File: src/rtl/uartprobe_pkg.sv
// Shared types and constants for the probe's UART receive path.
package uartprobe_pkg;

    localparam int UART_DATA_BITS         = 8;
    localparam int CYCLES_PER_BIT_DEFAULT = 868;   // 100 MHz / 115200 baud

    localparam logic [2:0] RX_ST_IDLE      = 3'd0;
    localparam logic [2:0] RX_ST_START     = 3'd1;
    localparam logic [2:0] RX_ST_DATA      = 3'd2;
    localparam logic [2:0] RX_ST_STOP      = 3'd3;
    localparam logic [2:0] RX_ST_WAIT_IDLE = 3'd4;

    typedef enum logic [2:0] {
        RX_IDLE      = RX_ST_IDLE,
        RX_START     = RX_ST_START,
        RX_DATA      = RX_ST_DATA,
        RX_STOP      = RX_ST_STOP,
        RX_WAIT_IDLE = RX_ST_WAIT_IDLE
    } rx_state_t;

endpackage

File: src/rtl/uartprobe_sync.sv
// Generic two-flop synchroniser for signals crossing into clk.
// The reset value lets idle-high lines (uart) and idle-low lines (gpi) share it.
module uartprobe_sync #(
    parameter int              WIDTH     = 1,
    parameter logic [WIDTH-1:0] RESET_VAL = '0
) (
    input  logic             clk,
    input  logic             areset,
    input  logic [WIDTH-1:0] d,
    output logic [WIDTH-1:0] q
);

    logic [WIDTH-1:0] meta;

    // Two back-to-back flops; only q is safe to use downstream.
    always_ff @(posedge clk or posedge areset) begin
        if (areset) begin
            meta <= RESET_VAL;
            q    <= RESET_VAL;
        end else begin
            meta <= d;
            q    <= meta;
        end
    end

endmodule

File: src/rtl/uartprobe_uart_rx.sv
// 8N1 UART receiver with a single-byte holding register and valid/ready handoff.
//
// state      | meaning
// -----------+-----------------------------------------------------------
// IDLE       | hunting for a low line (start bit edge)
// START      | waiting to mid start bit; high there means a glitch
// DATA       | sampling 8 data bits LSB first at bit centres
// STOP       | sampling stop bit; deliver, overrun or framing error
// WAIT_IDLE  | after framing error, wait for a full idle stretch of high line
module uartprobe_uart_rx
    import uartprobe_pkg::*;
#(
    parameter int CYCLES_PER_BIT = CYCLES_PER_BIT_DEFAULT,
    parameter int IDLE_HIGH_BITS = 1
) (
    input  logic                      clk,
    input  logic                      areset,
    input  logic                      uart_rx,
    output logic                      rx_valid,
    output logic [UART_DATA_BITS-1:0] rx_data,
    input  logic                      rx_ready,
    output logic                      rx_frame_err,
    output logic                      rx_overrun,
    output logic                      rx_busy
);

    localparam int CW          = $clog2(CYCLES_PER_BIT);
    localparam int IDLE_CYCLES = IDLE_HIGH_BITS * CYCLES_PER_BIT;
    localparam int IW          = $clog2(IDLE_CYCLES);

    localparam logic [CW-1:0] CNT_HALF  = CW'(CYCLES_PER_BIT / 2 - 1);
    localparam logic [CW-1:0] CNT_FULL  = CW'(CYCLES_PER_BIT - 1);
    localparam logic [IW-1:0] IDLE_LAST = IW'(IDLE_CYCLES - 1);
    localparam logic [2:0]    BIT_LAST  = 3'(UART_DATA_BITS - 1);

    logic                      line;
    rx_state_t                 state, state_nxt;
    logic [CW-1:0]             cnt, cnt_nxt;
    logic [IW-1:0]             idle_cnt, idle_cnt_nxt;
    logic [2:0]                bit_idx, bit_idx_nxt;
    logic [UART_DATA_BITS-1:0] shift_reg, shift_nxt;
    logic [UART_DATA_BITS-1:0] data_nxt;
    logic                      valid_nxt;
    logic                      ferr_nxt;
    logic                      ovr_nxt;

    uartprobe_sync #(
        .WIDTH     (1),
        .RESET_VAL (1'b1)
    ) u_sync (
        .clk    (clk),
        .areset (areset),
        .d      (uart_rx),
        .q      (line)
    );

    assign rx_busy = (state != RX_IDLE);

    // State, timers, shifter and the output holding register.
    always_ff @(posedge clk or posedge areset) begin
        if (areset) begin
            state        <= RX_IDLE;
            cnt          <= '0;
            idle_cnt     <= '0;
            bit_idx      <= '0;
            shift_reg    <= '0;
            rx_data      <= '0;
            rx_valid     <= 1'b0;
            rx_frame_err <= 1'b0;
            rx_overrun   <= 1'b0;
        end else begin
            state        <= state_nxt;
            cnt          <= cnt_nxt;
            idle_cnt     <= idle_cnt_nxt;
            bit_idx      <= bit_idx_nxt;
            shift_reg    <= shift_nxt;
            rx_data      <= data_nxt;
            rx_valid     <= valid_nxt;
            rx_frame_err <= ferr_nxt;
            rx_overrun   <= ovr_nxt;
        end
    end

    // Next-state, bit-centre sampling and handshake decisions.
    always_comb begin
        state_nxt    = state;
        cnt_nxt      = cnt;
        idle_cnt_nxt = idle_cnt;
        bit_idx_nxt  = bit_idx;
        shift_nxt    = shift_reg;
        data_nxt     = rx_data;
        valid_nxt    = rx_valid;
        ferr_nxt     = 1'b0;
        ovr_nxt      = 1'b0;

        if (rx_valid && rx_ready) begin
            valid_nxt = 1'b0;
        end

        case (state)
            RX_IDLE: begin
                if (!line) begin
                    state_nxt = RX_START;
                    cnt_nxt   = CNT_HALF;
                end
            end
            RX_START: begin
                if (cnt == '0) begin
                    if (line) begin
                        state_nxt = RX_IDLE;
                    end else begin
                        state_nxt   = RX_DATA;
                        bit_idx_nxt = '0;
                        cnt_nxt     = CNT_FULL;
                    end
                end else begin
                    cnt_nxt = cnt - 1'b1;
                end
            end
            RX_DATA: begin
                if (cnt == '0) begin
                    shift_nxt[bit_idx] = line;
                    cnt_nxt            = CNT_FULL;
                    if (bit_idx == BIT_LAST) begin
                        state_nxt   = RX_STOP;
                        bit_idx_nxt = '0;
                    end else begin
                        bit_idx_nxt = bit_idx + 3'd1;
                    end
                end else begin
                    cnt_nxt = cnt - 1'b1;
                end
            end
            RX_STOP: begin
                if (cnt == '0) begin
                    if (line) begin
                        // Leaving mid stop bit lets the next start edge be caught with no gap.
                        state_nxt = RX_IDLE;
                        if (!rx_valid || rx_ready) begin
                            data_nxt  = shift_reg;
                            valid_nxt = 1'b1;
                        end else begin
                            ovr_nxt = 1'b1;
                        end
                    end else begin
                        ferr_nxt     = 1'b1;
                        state_nxt    = RX_WAIT_IDLE;
                        idle_cnt_nxt = IDLE_LAST;
                    end
                end else begin
                    cnt_nxt = cnt - 1'b1;
                end
            end
            RX_WAIT_IDLE: begin
                if (!line) begin
                    idle_cnt_nxt = IDLE_LAST;
                end else if (idle_cnt == '0) begin
                    state_nxt = RX_IDLE;
                end else begin
                    idle_cnt_nxt = idle_cnt - 1'b1;
                end
            end
            default: begin
                state_nxt = RX_IDLE;
            end
        endcase
    end

endmodule

File: config.mk
export PLATFORM = ihp-sg13g2
export DESIGN_NAME = uartprobe_uart_rx
export DESIGN_NICKNAME = d
export VERILOG_FILES = /design/src/rtl/uartprobe_pkg.sv /design/src/rtl/uartprobe_sync.sv /design/src/rtl/uartprobe_uart_rx.sv
export SDC_FILE = /design/constraint.sdc
export NUM_CORES = 1
export LEC_CHECK = 0
export BUFFER_PORTS_ARGS = -buffer_cell sg13g2_buf_2
export CORE_ASPECT_RATIO = 0.8
export CORE_MARGIN = 25
export CORE_UTILIZATION = 58
export DETAILED_ROUTE_END_ITERATION = 6
export PLACE_DENSITY = 0.87
export SLEW_MARGIN = 20
export SYNTH_ARGS = -nofsm -noshare
export SYNTH_HDL_FRONTEND = slang
export SYNTH_SLANG_ARGS = --single-unit
File: constraint.sdc
create_clock -name clk -period 3.5 [get_ports clk]
set_clock_uncertainty 0.2 [all_clocks]
set_input_delay 0.175 -clock clk [delete_from_list [all_inputs] [get_ports clk]]
set_output_delay 0.175 -clock clk [all_outputs]
set_load 0.01 [all_outputs]
==> metrics.cfg, run 1 <==
[synthesis]
yosysTopAreaCellShare=0.5449
synthCells=243
synth_cell_type_count=26
synthSimpleGateAreaFrac=0.2147
synth_compound_area_frac=0.1228
ys_seq_area_frac=0.5449
ys_warn_count=1
yosys.area.top_type=dfrbpq_1
yosysMostFrequentCell=dfrbpq_1
ys_ff_latch=47
syn-cell-area_um2=4226
synth_mux_area_frac=0.07300
synth_comb_area_leader=simple AND/OR/NAND/NOR gates
synth_common_cells=dfrbpq_1, nor2_1, o21ai_1, nand2_1, mux2_1
syn_nets=247
synthXorXnorAreaFrac=0
synth_flop_cell=dfrbpq_1
synthTopCellsByArea=dfrbpq_1, mux2_1, nor2_1
syn_avg_cell_area_um2=17.39

[timing]
setup_tns_ns=0
rsz0062_at_grt=false
max_freq_mhz=574.2
finalCritPeriodShare=0.4976
hold_violations=0
drv_slew=0
min_period_ns=1.742
drv_fanout=0
tightest_slew_ns=0.4340
setup_viol=0
timing.slew.headroom=0.8269

[routing]
vias=1766
antenna_left=0
drt_first_pass_iters=4
metal3_length_mm=2.873
wl_metal2_mm=3.312
wl_per_cell_um=23.23
drc=0
wl_mm=6.343
drt_iter0_markers=92
viasPerCell=6.469
wl_metal4_um=156

[critical_path]
critPathRequiredTime_ns=3.41
worstSetupPathType=flip-flop to flip-flop
critPathCaptureType=flip-flop
r2r-end=rx_data[1]
slowest_delay_ns=0.46
r2r_start=cnt[0]
r2r_slack_ns=1.76
critPathSlowestCell=nand3_1
cp_cell_sequence=or4_1 > nor4_2 > nand3_1 > mux2_1
crit_fanout=8
crit_path_start_kind=flip-flop
worstPathArrival_ns=1.65
r2r_cells=4

[clock_tree]
worstSkewPairLatency_ns=0.23
cts_setup_buffers=0
cts_resized=0
cts-buffers-inserted=9
clkSinkCount=47
cts_hold_buf=3
clock_path_buffers=2
root_buffer=buf_4
cts_tree=built
clk_pin_slew_ns=0.05
h-tree-depth=3

[hold_path]
hold_class=input port to asynchronous set/reset pin

[die]
die_area_um2=18370
die_w_um=145.4
rows=19
die_h_um=126.3
initial_core_util=0.6222
io_pins=16
taps=0
core_um2=6791

[placement]
numPortBuffers=15
post_dp_cell_area_um2=4351
place_congestion=0.4783
dpl.cell_count=260
dp_hpwl_mm=4.713

[finish]
final_cells=273
design_area_um2=4536
diodes=0
reg_top3=cnt (10), idle_cnt (10)
finalNetCount=278
fillers=329
area_growth_pct=7.342
final_layout_size_suffix_gt1_frac=0.09524

[pwr]
power.density_nw_per_um2=248.6
peakVddDrop_v=0.001746
p_leak_nw=165.0

[grt]
antenna_found_initial=0
globalRouteTotalUtil=0.05101
grt_max_degree=9
grt_overflow=0
first_global_vias=1824
grt_pass1_wl_mm=10.77

[flow_run]
cap_violations=0

[outcome]
status=complete, no violations

## report_power, final
| part | internal, W | switching (W) | total, W |
|---|---|---|---|
| Clock | 0.0000954 | 0.000111 | 0.000207 |
| Sequential | 0.000789 | 0.0000301 | 0.000819 |
| Combinational | 0.0000445 | 0.0000571 | 0.000102 |
## worst max-delay path by stage
stage	start	to	slack, ns	cells past startpoint
after floorplan	cnt[0]	shift_reg[3]	2.04	6
after global placement	cnt[0]	rx_data[4]	1.82	4
after detailed placement	cnt[0]	rx_data[1]	1.75	4
after CTS	cnt[0]	rx_data[1]	1.73	4
after global routing	cnt[0]	rx_data[1]	1.60	4
final	cnt[0]	rx_data[1]	1.76	4
## per-stage QoR
step | utilization | hold WS, ns | power [W] | worst slack (ns)
after floorplan | - | -0.01642 | 0.0008995 | 2.038
after global placement | 0.6407 | -0.01455 | 0.0009190 | 1.815
after detailed placement | 0.6407 | -0.01468 | 0.0009259 | 1.745
after CTS | 0.6679 | 0.02898 | 0.001133 | 1.730
after global routing | 0.6679 | 0.02760 | 0.001177 | 1.597
final | 0.6679 | 0.03455 | 0.001127 | 1.758
## area by class of cell
class,count,area (um2),area share
multi-input cells,170,1735,0.3824
inverters,14,76.20,0.01680
clock buffers,9,130.6,0.02880
repair buffers,32,286.7,0.06320
flip-flops and latches,47,2302,0.5076
clock inverters,1,5.443,0.001200
## layout by cell type, fill, tap and decap left out, types with 9 or more instances in the layout
master,synthesis,layout
nor2_1,25,25
nand2_1,18,18
a21oi_1,15,15
buf_2,2,15
dfrbpq_1,47,47
nand2b_1,9,9
buf_4,3,9
o21ai_1,20,20
mux2_1,17,17
a21o_1,9,9
inv_1,14,15
buf_1,7,14
nor3_1,9,9
nand3_1,9,9
## per-layer routing
| layer | up-vias | GRT usage | share of wire |
|---|---|---|---|
| Metal5 | - | 0 | 0 |
| Metal4 | 0 | 0.001256 | 0.025 |
| Metal3 | 22 | 0.08359 | 0.45 |
| Metal2 | 803 | 0.1243 | 0.52 |
| Metal1 | 941 | - | - |
## critical path, delay by kind of cell (launching register included)
family | cells | cell delay (ns)
flip-flops | 1 | 0.21
multiplexers | 1 | 0.22
AND/OR/NAND/NOR | 3 | 0.99
## cell families after synthesis
group	after synthesis
DFF	47
and+or+nand+nor	102
muxes	17
buffers and inverters	26
AOI/OAI and AO/OA	51
Note: power is estimated with default switching activity, not from simulation.
==> run 2: changes to the inputs <==
--- a/config.mk
+++ b/config.mk
@@ -8,9 +8,9 @@
 export BUFFER_PORTS_ARGS = -buffer_cell sg13g2_buf_2
 export CORE_ASPECT_RATIO = 0.8
 export CORE_MARGIN = 25
-export CORE_UTILIZATION = 58
+export CORE_UTILIZATION = 53
 export DETAILED_ROUTE_END_ITERATION = 6
-export PLACE_DENSITY = 0.87
+export PLACE_DENSITY = 0.84
 export SLEW_MARGIN = 20
 export SYNTH_ARGS = -nofsm -noshare
 export SYNTH_HDL_FRONTEND = slang
==> constraint.sdc (replaced) <==
create_clock -name clk -period 1.4 [get_ports clk]
set_clock_uncertainty 0.2 [all_clocks]
set_input_delay 0.07 -clock clk [delete_from_list [all_inputs] [get_ports clk]]
set_output_delay 0.07 -clock clk [all_outputs]
set_load 0.01 [all_outputs]
==> run 2 against run 1 <==
Net effect:
- design area is 9.4% higher
- global-route usage is 0.30 points higher
- via count is 12% higher
- worst setup slack worse by 1.8 ns
- fmax is 20% higher
- critical path depth is 3 higher
- combinational power grew to 3.8 times the previous value
- clock power grew to 2.5 times the previous value
- hold slack worse by 0.024 ns
- the flow now finishes with violations (setup timing)
- core utilization is 0.70 points lower
- critical path type unchanged
==> metrics.cfg, run 2 (same netlist as run 1, synthesis figures left out) <==
[critical_path]
critPathCaptureType=flip-flop
r2r_cells=7  ; +3
crit_fanout=7  ; -1
r2r_slack_ns=-0.05  ; -1.81 ns
r2r_start=cnt[3]
slowest_delay_ns=0.24  ; -0.22 ns
cp_top_family=simple AND/OR/NAND/NOR gates
path_buf_inv=2  ; +2
cp_cell_sequence=or4_1 > nor4_2 > buf_1 > a22oi_1 > buf_4 > a21o_1 > a22oi_1
r2r-end=idle_cnt[1]
cpMostUsedCell=a22oi_1
worstPathArrival_ns=1.36  ; -0.29 ns
worstSetupPathType=flip-flop to flip-flop
critPathSlowestCell=or4_1
crit_path_start_kind=flip-flop
critPathRequiredTime_ns=1.30  ; -2.11 ns
cp.depth=7  ; +3

[timing]
max_freq_mhz=687.8  ; +20%
drv_fanout=0  ; unchanged
hold_slack_ns=0.01057  ; -0.02398 ns
setup_slack_ns=-0.05393  ; -1.812 ns
rsz0062_at_grt=true
timing.slew.headroom=0.9051  ; +0.07819
min_period_ns=1.454  ; -0.2877 ns
tightest_slew_ns=0.2380  ; -0.1960 ns
hold_violations=0  ; unchanged
drv_slew=0  ; unchanged
finalCritPeriodShare=1.039  ; +0.5409
setup_viol=22  ; +22

[clock_tree]
h-tree-depth=3  ; unchanged
clkSinkCount=47  ; unchanged
cts_tree=built
cts-buffers-inserted=9  ; unchanged
clk_pin_slew_ns=0.05  ; about the same
root_buffer=buf_4
clock_path_buffers=2  ; unchanged
worstSkewPairLatency_ns=0.23  ; about the same

[die]
die_area_um2=19460  ; +5.9%
die_w_um=149.8  ; +3.0%
core_um2=7512  ; +11%
rows=20  ; +1
initial_core_util=0.5626  ; -0.05967
taps=0  ; unchanged
io_pins=16  ; unchanged
die_h_um=129.9  ; +2.8%

[finish]
finish.utilization=0.6609  ; -0.007043
diodes=0  ; unchanged
reg_top3=cnt (10), idle_cnt (10)
area_growth_pct=17.48
final_layout_size_suffix_gt1_frac=0.1903  ; +0.09508
final_cell_mix=dfrbpq_1, buf_1, buf_2
fillers=370  ; +12%
layout_commonest_cell=dfrbpq_1
finalNetCount=315  ; +13%

[placement]
numPortBuffers=15  ; unchanged
place_congestion=0.5111  ; +6.9%
place_ws_ns=-0.03993  ; -1.785 ns
dp_hpwl_mm=5.297  ; +12%

[routing]
wl_per_cell_um=24.23  ; +4.3%
wl_mm=7.511  ; +18%
viasPerCell=6.361  ; -1.7%
vias=1972  ; +12%
drt_iter0_markers=138  ; +50%
antenna_left=0  ; unchanged
drt_first_pass_iters=4  ; unchanged
drc=0  ; unchanged

[grt]
grt_pass1_wl_mm=12.05  ; +12%
first_global_vias=1958  ; +7.3%
grt_overflow=0  ; unchanged
globalRouteTotalUtil=0.05400  ; +0.002987
antenna_found_initial=0  ; unchanged
grt_max_degree=9  ; unchanged

[outcome]
violations=setup timing
status=finished with violations

[pwr]
peakVddDrop_v=0.005297  ; +200%
p_leak_nw=187.9  ; +14%
power.density_nw_per_um2=590.5  ; +140%

[flow_run]
cap_violations=0  ; unchanged

[hold_path]
hold_class=input port to asynchronous set/reset pin

==> run 2: where the power goes <==
part / switching, W / internal [W] / total (W)
Combinational: 0.000220 / 0.000172 / 0.000392
Clock: 0.000280 / 0.000238 / 0.000519
Sequential: 0.0000458 / 0.00197 / 0.00202
Total: 0.000546 / 0.00239 / 0.00293
==> run 2: final cells by class <==
| cell class | instances | area [um2] | area share |
|---|---|---|---|
| clock buffers | 9 | 130.6 | 0.02632 |
| repair buffers | 69 | 662.3 | 0.1334 |
| inverters | 14 | 78.02 | 0.01572 |
| multi-input cells | 170 | 1784 | 0.3593 |
| flip-flops and latches | 47 | 2304 | 0.4642 |
| clock inverters | 1 | 5.443 | 0.001096 |
==> run 2: what timing repair did <==
| action | in CTS | in global routing |
|---|---|---|
| setup endpoints to repair | 27 | 42 |
| pin swaps | 10 | 10 |
| hold endpoints to repair | 4 | 0 |
| gates resized for setup | 12 | 12 |
| setup buffers | 11 | 3 |
| gates cloned | 0 | 0 |
| hold buffers | 3 | 0 |
==> run 2: per-stage QoR <==
stage / power, W / std cells / cell area [um2] / TNS (ns)
finish: 0.002932 / 310 / 4964 / -0.4591
floorplan: 0.002249 / 243 / 4226 / -0.05075
detailed placement: 0.002388 / 285 / 4610 / -0.3807
CTS: 0.002931 / 309 / 4932 / -0.2527
global placement: 0.002368 / 285 / 4610 / 0
global route: 0.003057 / 310 / 4964 / -3.765
==> run 2: worst max path at each step <==
stage	startpoint	end	slack, ns
after floorplan	cnt[0]	shift_reg[3]	-0.01
after global placement	cnt[0]	shift_reg[2]	0.002
after detailed placement	cnt[0]	shift_reg[2]	-0.04
after CTS	cnt[0]	cnt[6]	-0.05
after global routing	cnt[3]	idle_cnt[1]	-0.14
final	cnt[3]	idle_cnt[1]	-0.05
==> run 2: layer usage <==
metal / track usage / routed length [um]
Metal5: 0 / 0
Metal4: 0.002294 / 309
Metal3: 0.08536 / 3258
Metal2: 0.1328 / 3942
==> run 3: changes to the inputs <==
--- a/config.mk
+++ b/config.mk
@@ -8,9 +8,9 @@
 export BUFFER_PORTS_ARGS = -buffer_cell sg13g2_buf_2
 export CORE_ASPECT_RATIO = 0.8
 export CORE_MARGIN = 25
-export CORE_UTILIZATION = 53
+export CORE_UTILIZATION = 58
 export DETAILED_ROUTE_END_ITERATION = 6
-export PLACE_DENSITY = 0.84
+export PLACE_DENSITY = 0.87
 export SLEW_MARGIN = 20
 export SYNTH_ARGS = -nofsm -noshare
 export SYNTH_HDL_FRONTEND = slang
==> constraint.sdc (replaced) <==
create_clock -name clk -period 1.6 [get_ports clk]
set_clock_uncertainty 0.2 [all_clocks]
set_input_delay 0.08 -clock clk [delete_from_list [all_inputs] [get_ports clk]]
set_output_delay 0.08 -clock clk [all_outputs]
set_load 0.01 [all_outputs]
==> run 3 against run 2 <==
Net effect:
- the run now ends clean
- clock power fell by 14%
- routed wire length down 16%
- die area fell by 5.6%
- critical path type unchanged
- critical endpoint is now shift_reg[3]
- highest routed layer unchanged
==> metrics.cfg, run 3 (same netlist as run 1, synthesis figures left out) <==
[outcome]
status=complete, no violations

[timing]
drv_slew=0  ; unchanged
min_period_ns=1.535  ; +0.08061 ns
tightest_slew_ns=0.2534  ; +0.01537 ns
setup_slack_ns=0.06547  ; +0.1194 ns
hold_violations=0  ; unchanged
max_freq_mhz=651.7  ; -5.3%
setup_viol=0  ; -100%
timing.slew.headroom=0.8990  ; -0.006130
finalCritPeriodShare=0.9591  ; -0.07944
drv_fanout=0  ; unchanged
setup_tns_ns=0  ; +0.4591 ns

[die]
die_h_um=126.3  ; -2.7%
die_w_um=145.4  ; -2.9%
die_area_um2=18370  ; -5.6%
initial_core_util=0.6222  ; +0.05967
taps=0  ; unchanged
io_pins=16  ; unchanged
core_um2=6791  ; -9.6%
rows=19  ; -5.0%

[grt]
grt_pass1_wl_mm=10.50  ; -13%
grt_max_degree=9  ; unchanged
globalRouteTotalUtil=0.04879  ; -0.005208
grt_overflow=0  ; unchanged
first_global_vias=1810  ; -7.6%
antenna_found_initial=0  ; unchanged

[finish]
final_layout_size_suffix_gt1_frac=0.1080  ; -0.08231
layout_commonest_cell=dfrbpq_1
finalNetCount=292  ; -7.3%
reg_top3=cnt (10), idle_cnt (10)
design_area_um2=4687  ; -5.6%
finish.utilization=0.6901  ; +0.02922
final_cell_mix=dfrbpq_1, nor2_1, buf_1
area_growth_pct=10.91
diodes=0  ; unchanged

[routing]
wl_metal2_mm=3.311  ; -16%
wl_per_cell_um=22.03  ; -9.1%
wl_mm=6.322  ; -16%
drt_iter0_markers=152  ; +10%
antenna_left=0  ; unchanged
viasPerCell=6.279  ; -1.3%
drt_first_pass_iters=4  ; unchanged
drc=0  ; unchanged
vias=1802  ; -8.6%
metal3_length_mm=2.803  ; -14%
wl_metal4_um=208  ; -33%

[clock_tree]
cts_resized=0  ; -12
cts-buffers-inserted=9  ; unchanged
cts_tree=built
worstSkewPairLatency_ns=0.22  ; about the same
root_buffer=buf_4
clock_path_buffers=2  ; unchanged
clkSinkCount=47  ; unchanged
clk_pin_slew_ns=0.05  ; about the same
h-tree-depth=3  ; unchanged

[critical_path]
r2r_cells=7  ; unchanged
crit_fanout=8  ; +1
worstSetupPathType=flip-flop to flip-flop
crit_path_start_kind=flip-flop
worstPathArrival_ns=1.44  ; +0.08 ns
critPathCaptureType=flip-flop
critPathRequiredTime_ns=1.51  ; +0.21 ns

[pwr]
total_power_w=0.002459  ; -16%
power.density_nw_per_um2=524.7  ; -11%
p_leak_nw=162.1  ; -14%
peakVddDrop_v=0.003202  ; -40%

[placement]
post_dp_cell_area_um2=4449  ; -3.5%
dp_hpwl_mm=4.659  ; -12%
place_congestion=0.4757  ; -6.9%
place_ws_ns=0.01536  ; +0.05530 ns
numPortBuffers=15  ; unchanged

[hold_path]
hold_class=flip-flop to flip-flop
whs_path_depth=2

[flow_run]
cap_violations=0  ; unchanged

## run 3: cell types whose count changed in the layout (fill, tap and decap cells not counted), moves of 2 or more
cell,before,now
buf_2,27,16
buf_1,31,22
nand2_1,14,18
nand2_2,4,0
nor2b_1,3,6
nor2b_2,3,0
buf_4,14,12
buf_8,3,1
## run 3: through the flow
stage | hold WS, ns | std cells
floorplan | -0.06916 | 243
global placement | -0.01331 | 270
CTS | 0.1067 | 284
global route | 0.1232 | 287
detailed placement | -0.01578 | 270
finish | 0.1060 | 287
## run 3: final timing paths
kind	start	end	slack, ns
min in group asynchronous	areset	u_sync.q	0.35
hold / removal	cnt[3]	cnt[3]	0.11
max in group asynchronous	areset	rx_data[4]	0.46
setup / recovery	cnt[0]	shift_reg[3]	0.07
hold reg to reg	cnt[3]	cnt[3]	0.11
setup reg to reg	cnt[0]	shift_reg[3]	0.07
## run 3: area by class of cell
class / count / area (um2)
clock buffers: 9 / 130.6
clock inverters: 1 / 5.443
fillers: 298 / 2105
inverters: 14 / 76.20
multi-input cells: 170 / 1735
flip-flops and latches: 47 / 2302
repair buffers: 46 / 437.3
## run 3: worst max-delay path, cell delays in order, from the launching register on
cell and delay [ns]:
dfrbpq_1 0.21, or4_1 0.24, nor4_2 0.16, buf_2 0.15
nand3_1 0.10, buf_4 0.11, nor3_2 0.08, mux2_1 0.17
## run 3: metal layers
metal / GRT usage / vias up / share of wire
Metal1: - / 970 / -
Metal2: 0.1243 / 786 / 0.52
Metal3: 0.07621 / 46 / 0.44
Metal4: 0.0007534 / 0 / 0.033
Metal5: 0 / - / 0
## run 3: what timing repair did
action,CTS,global route
setup buffers,0,3
setup endpoints to repair,0,17
endpoints found under the hold margin,7,0
hold buffers,4,0
## run 3: power by group
part           total [W]  switching (W)  internal (W)
combinational   0.000217       0.000115      0.000102
clock           0.000444       0.000236      0.000208
sequential       0.00180      0.0000709       0.00173
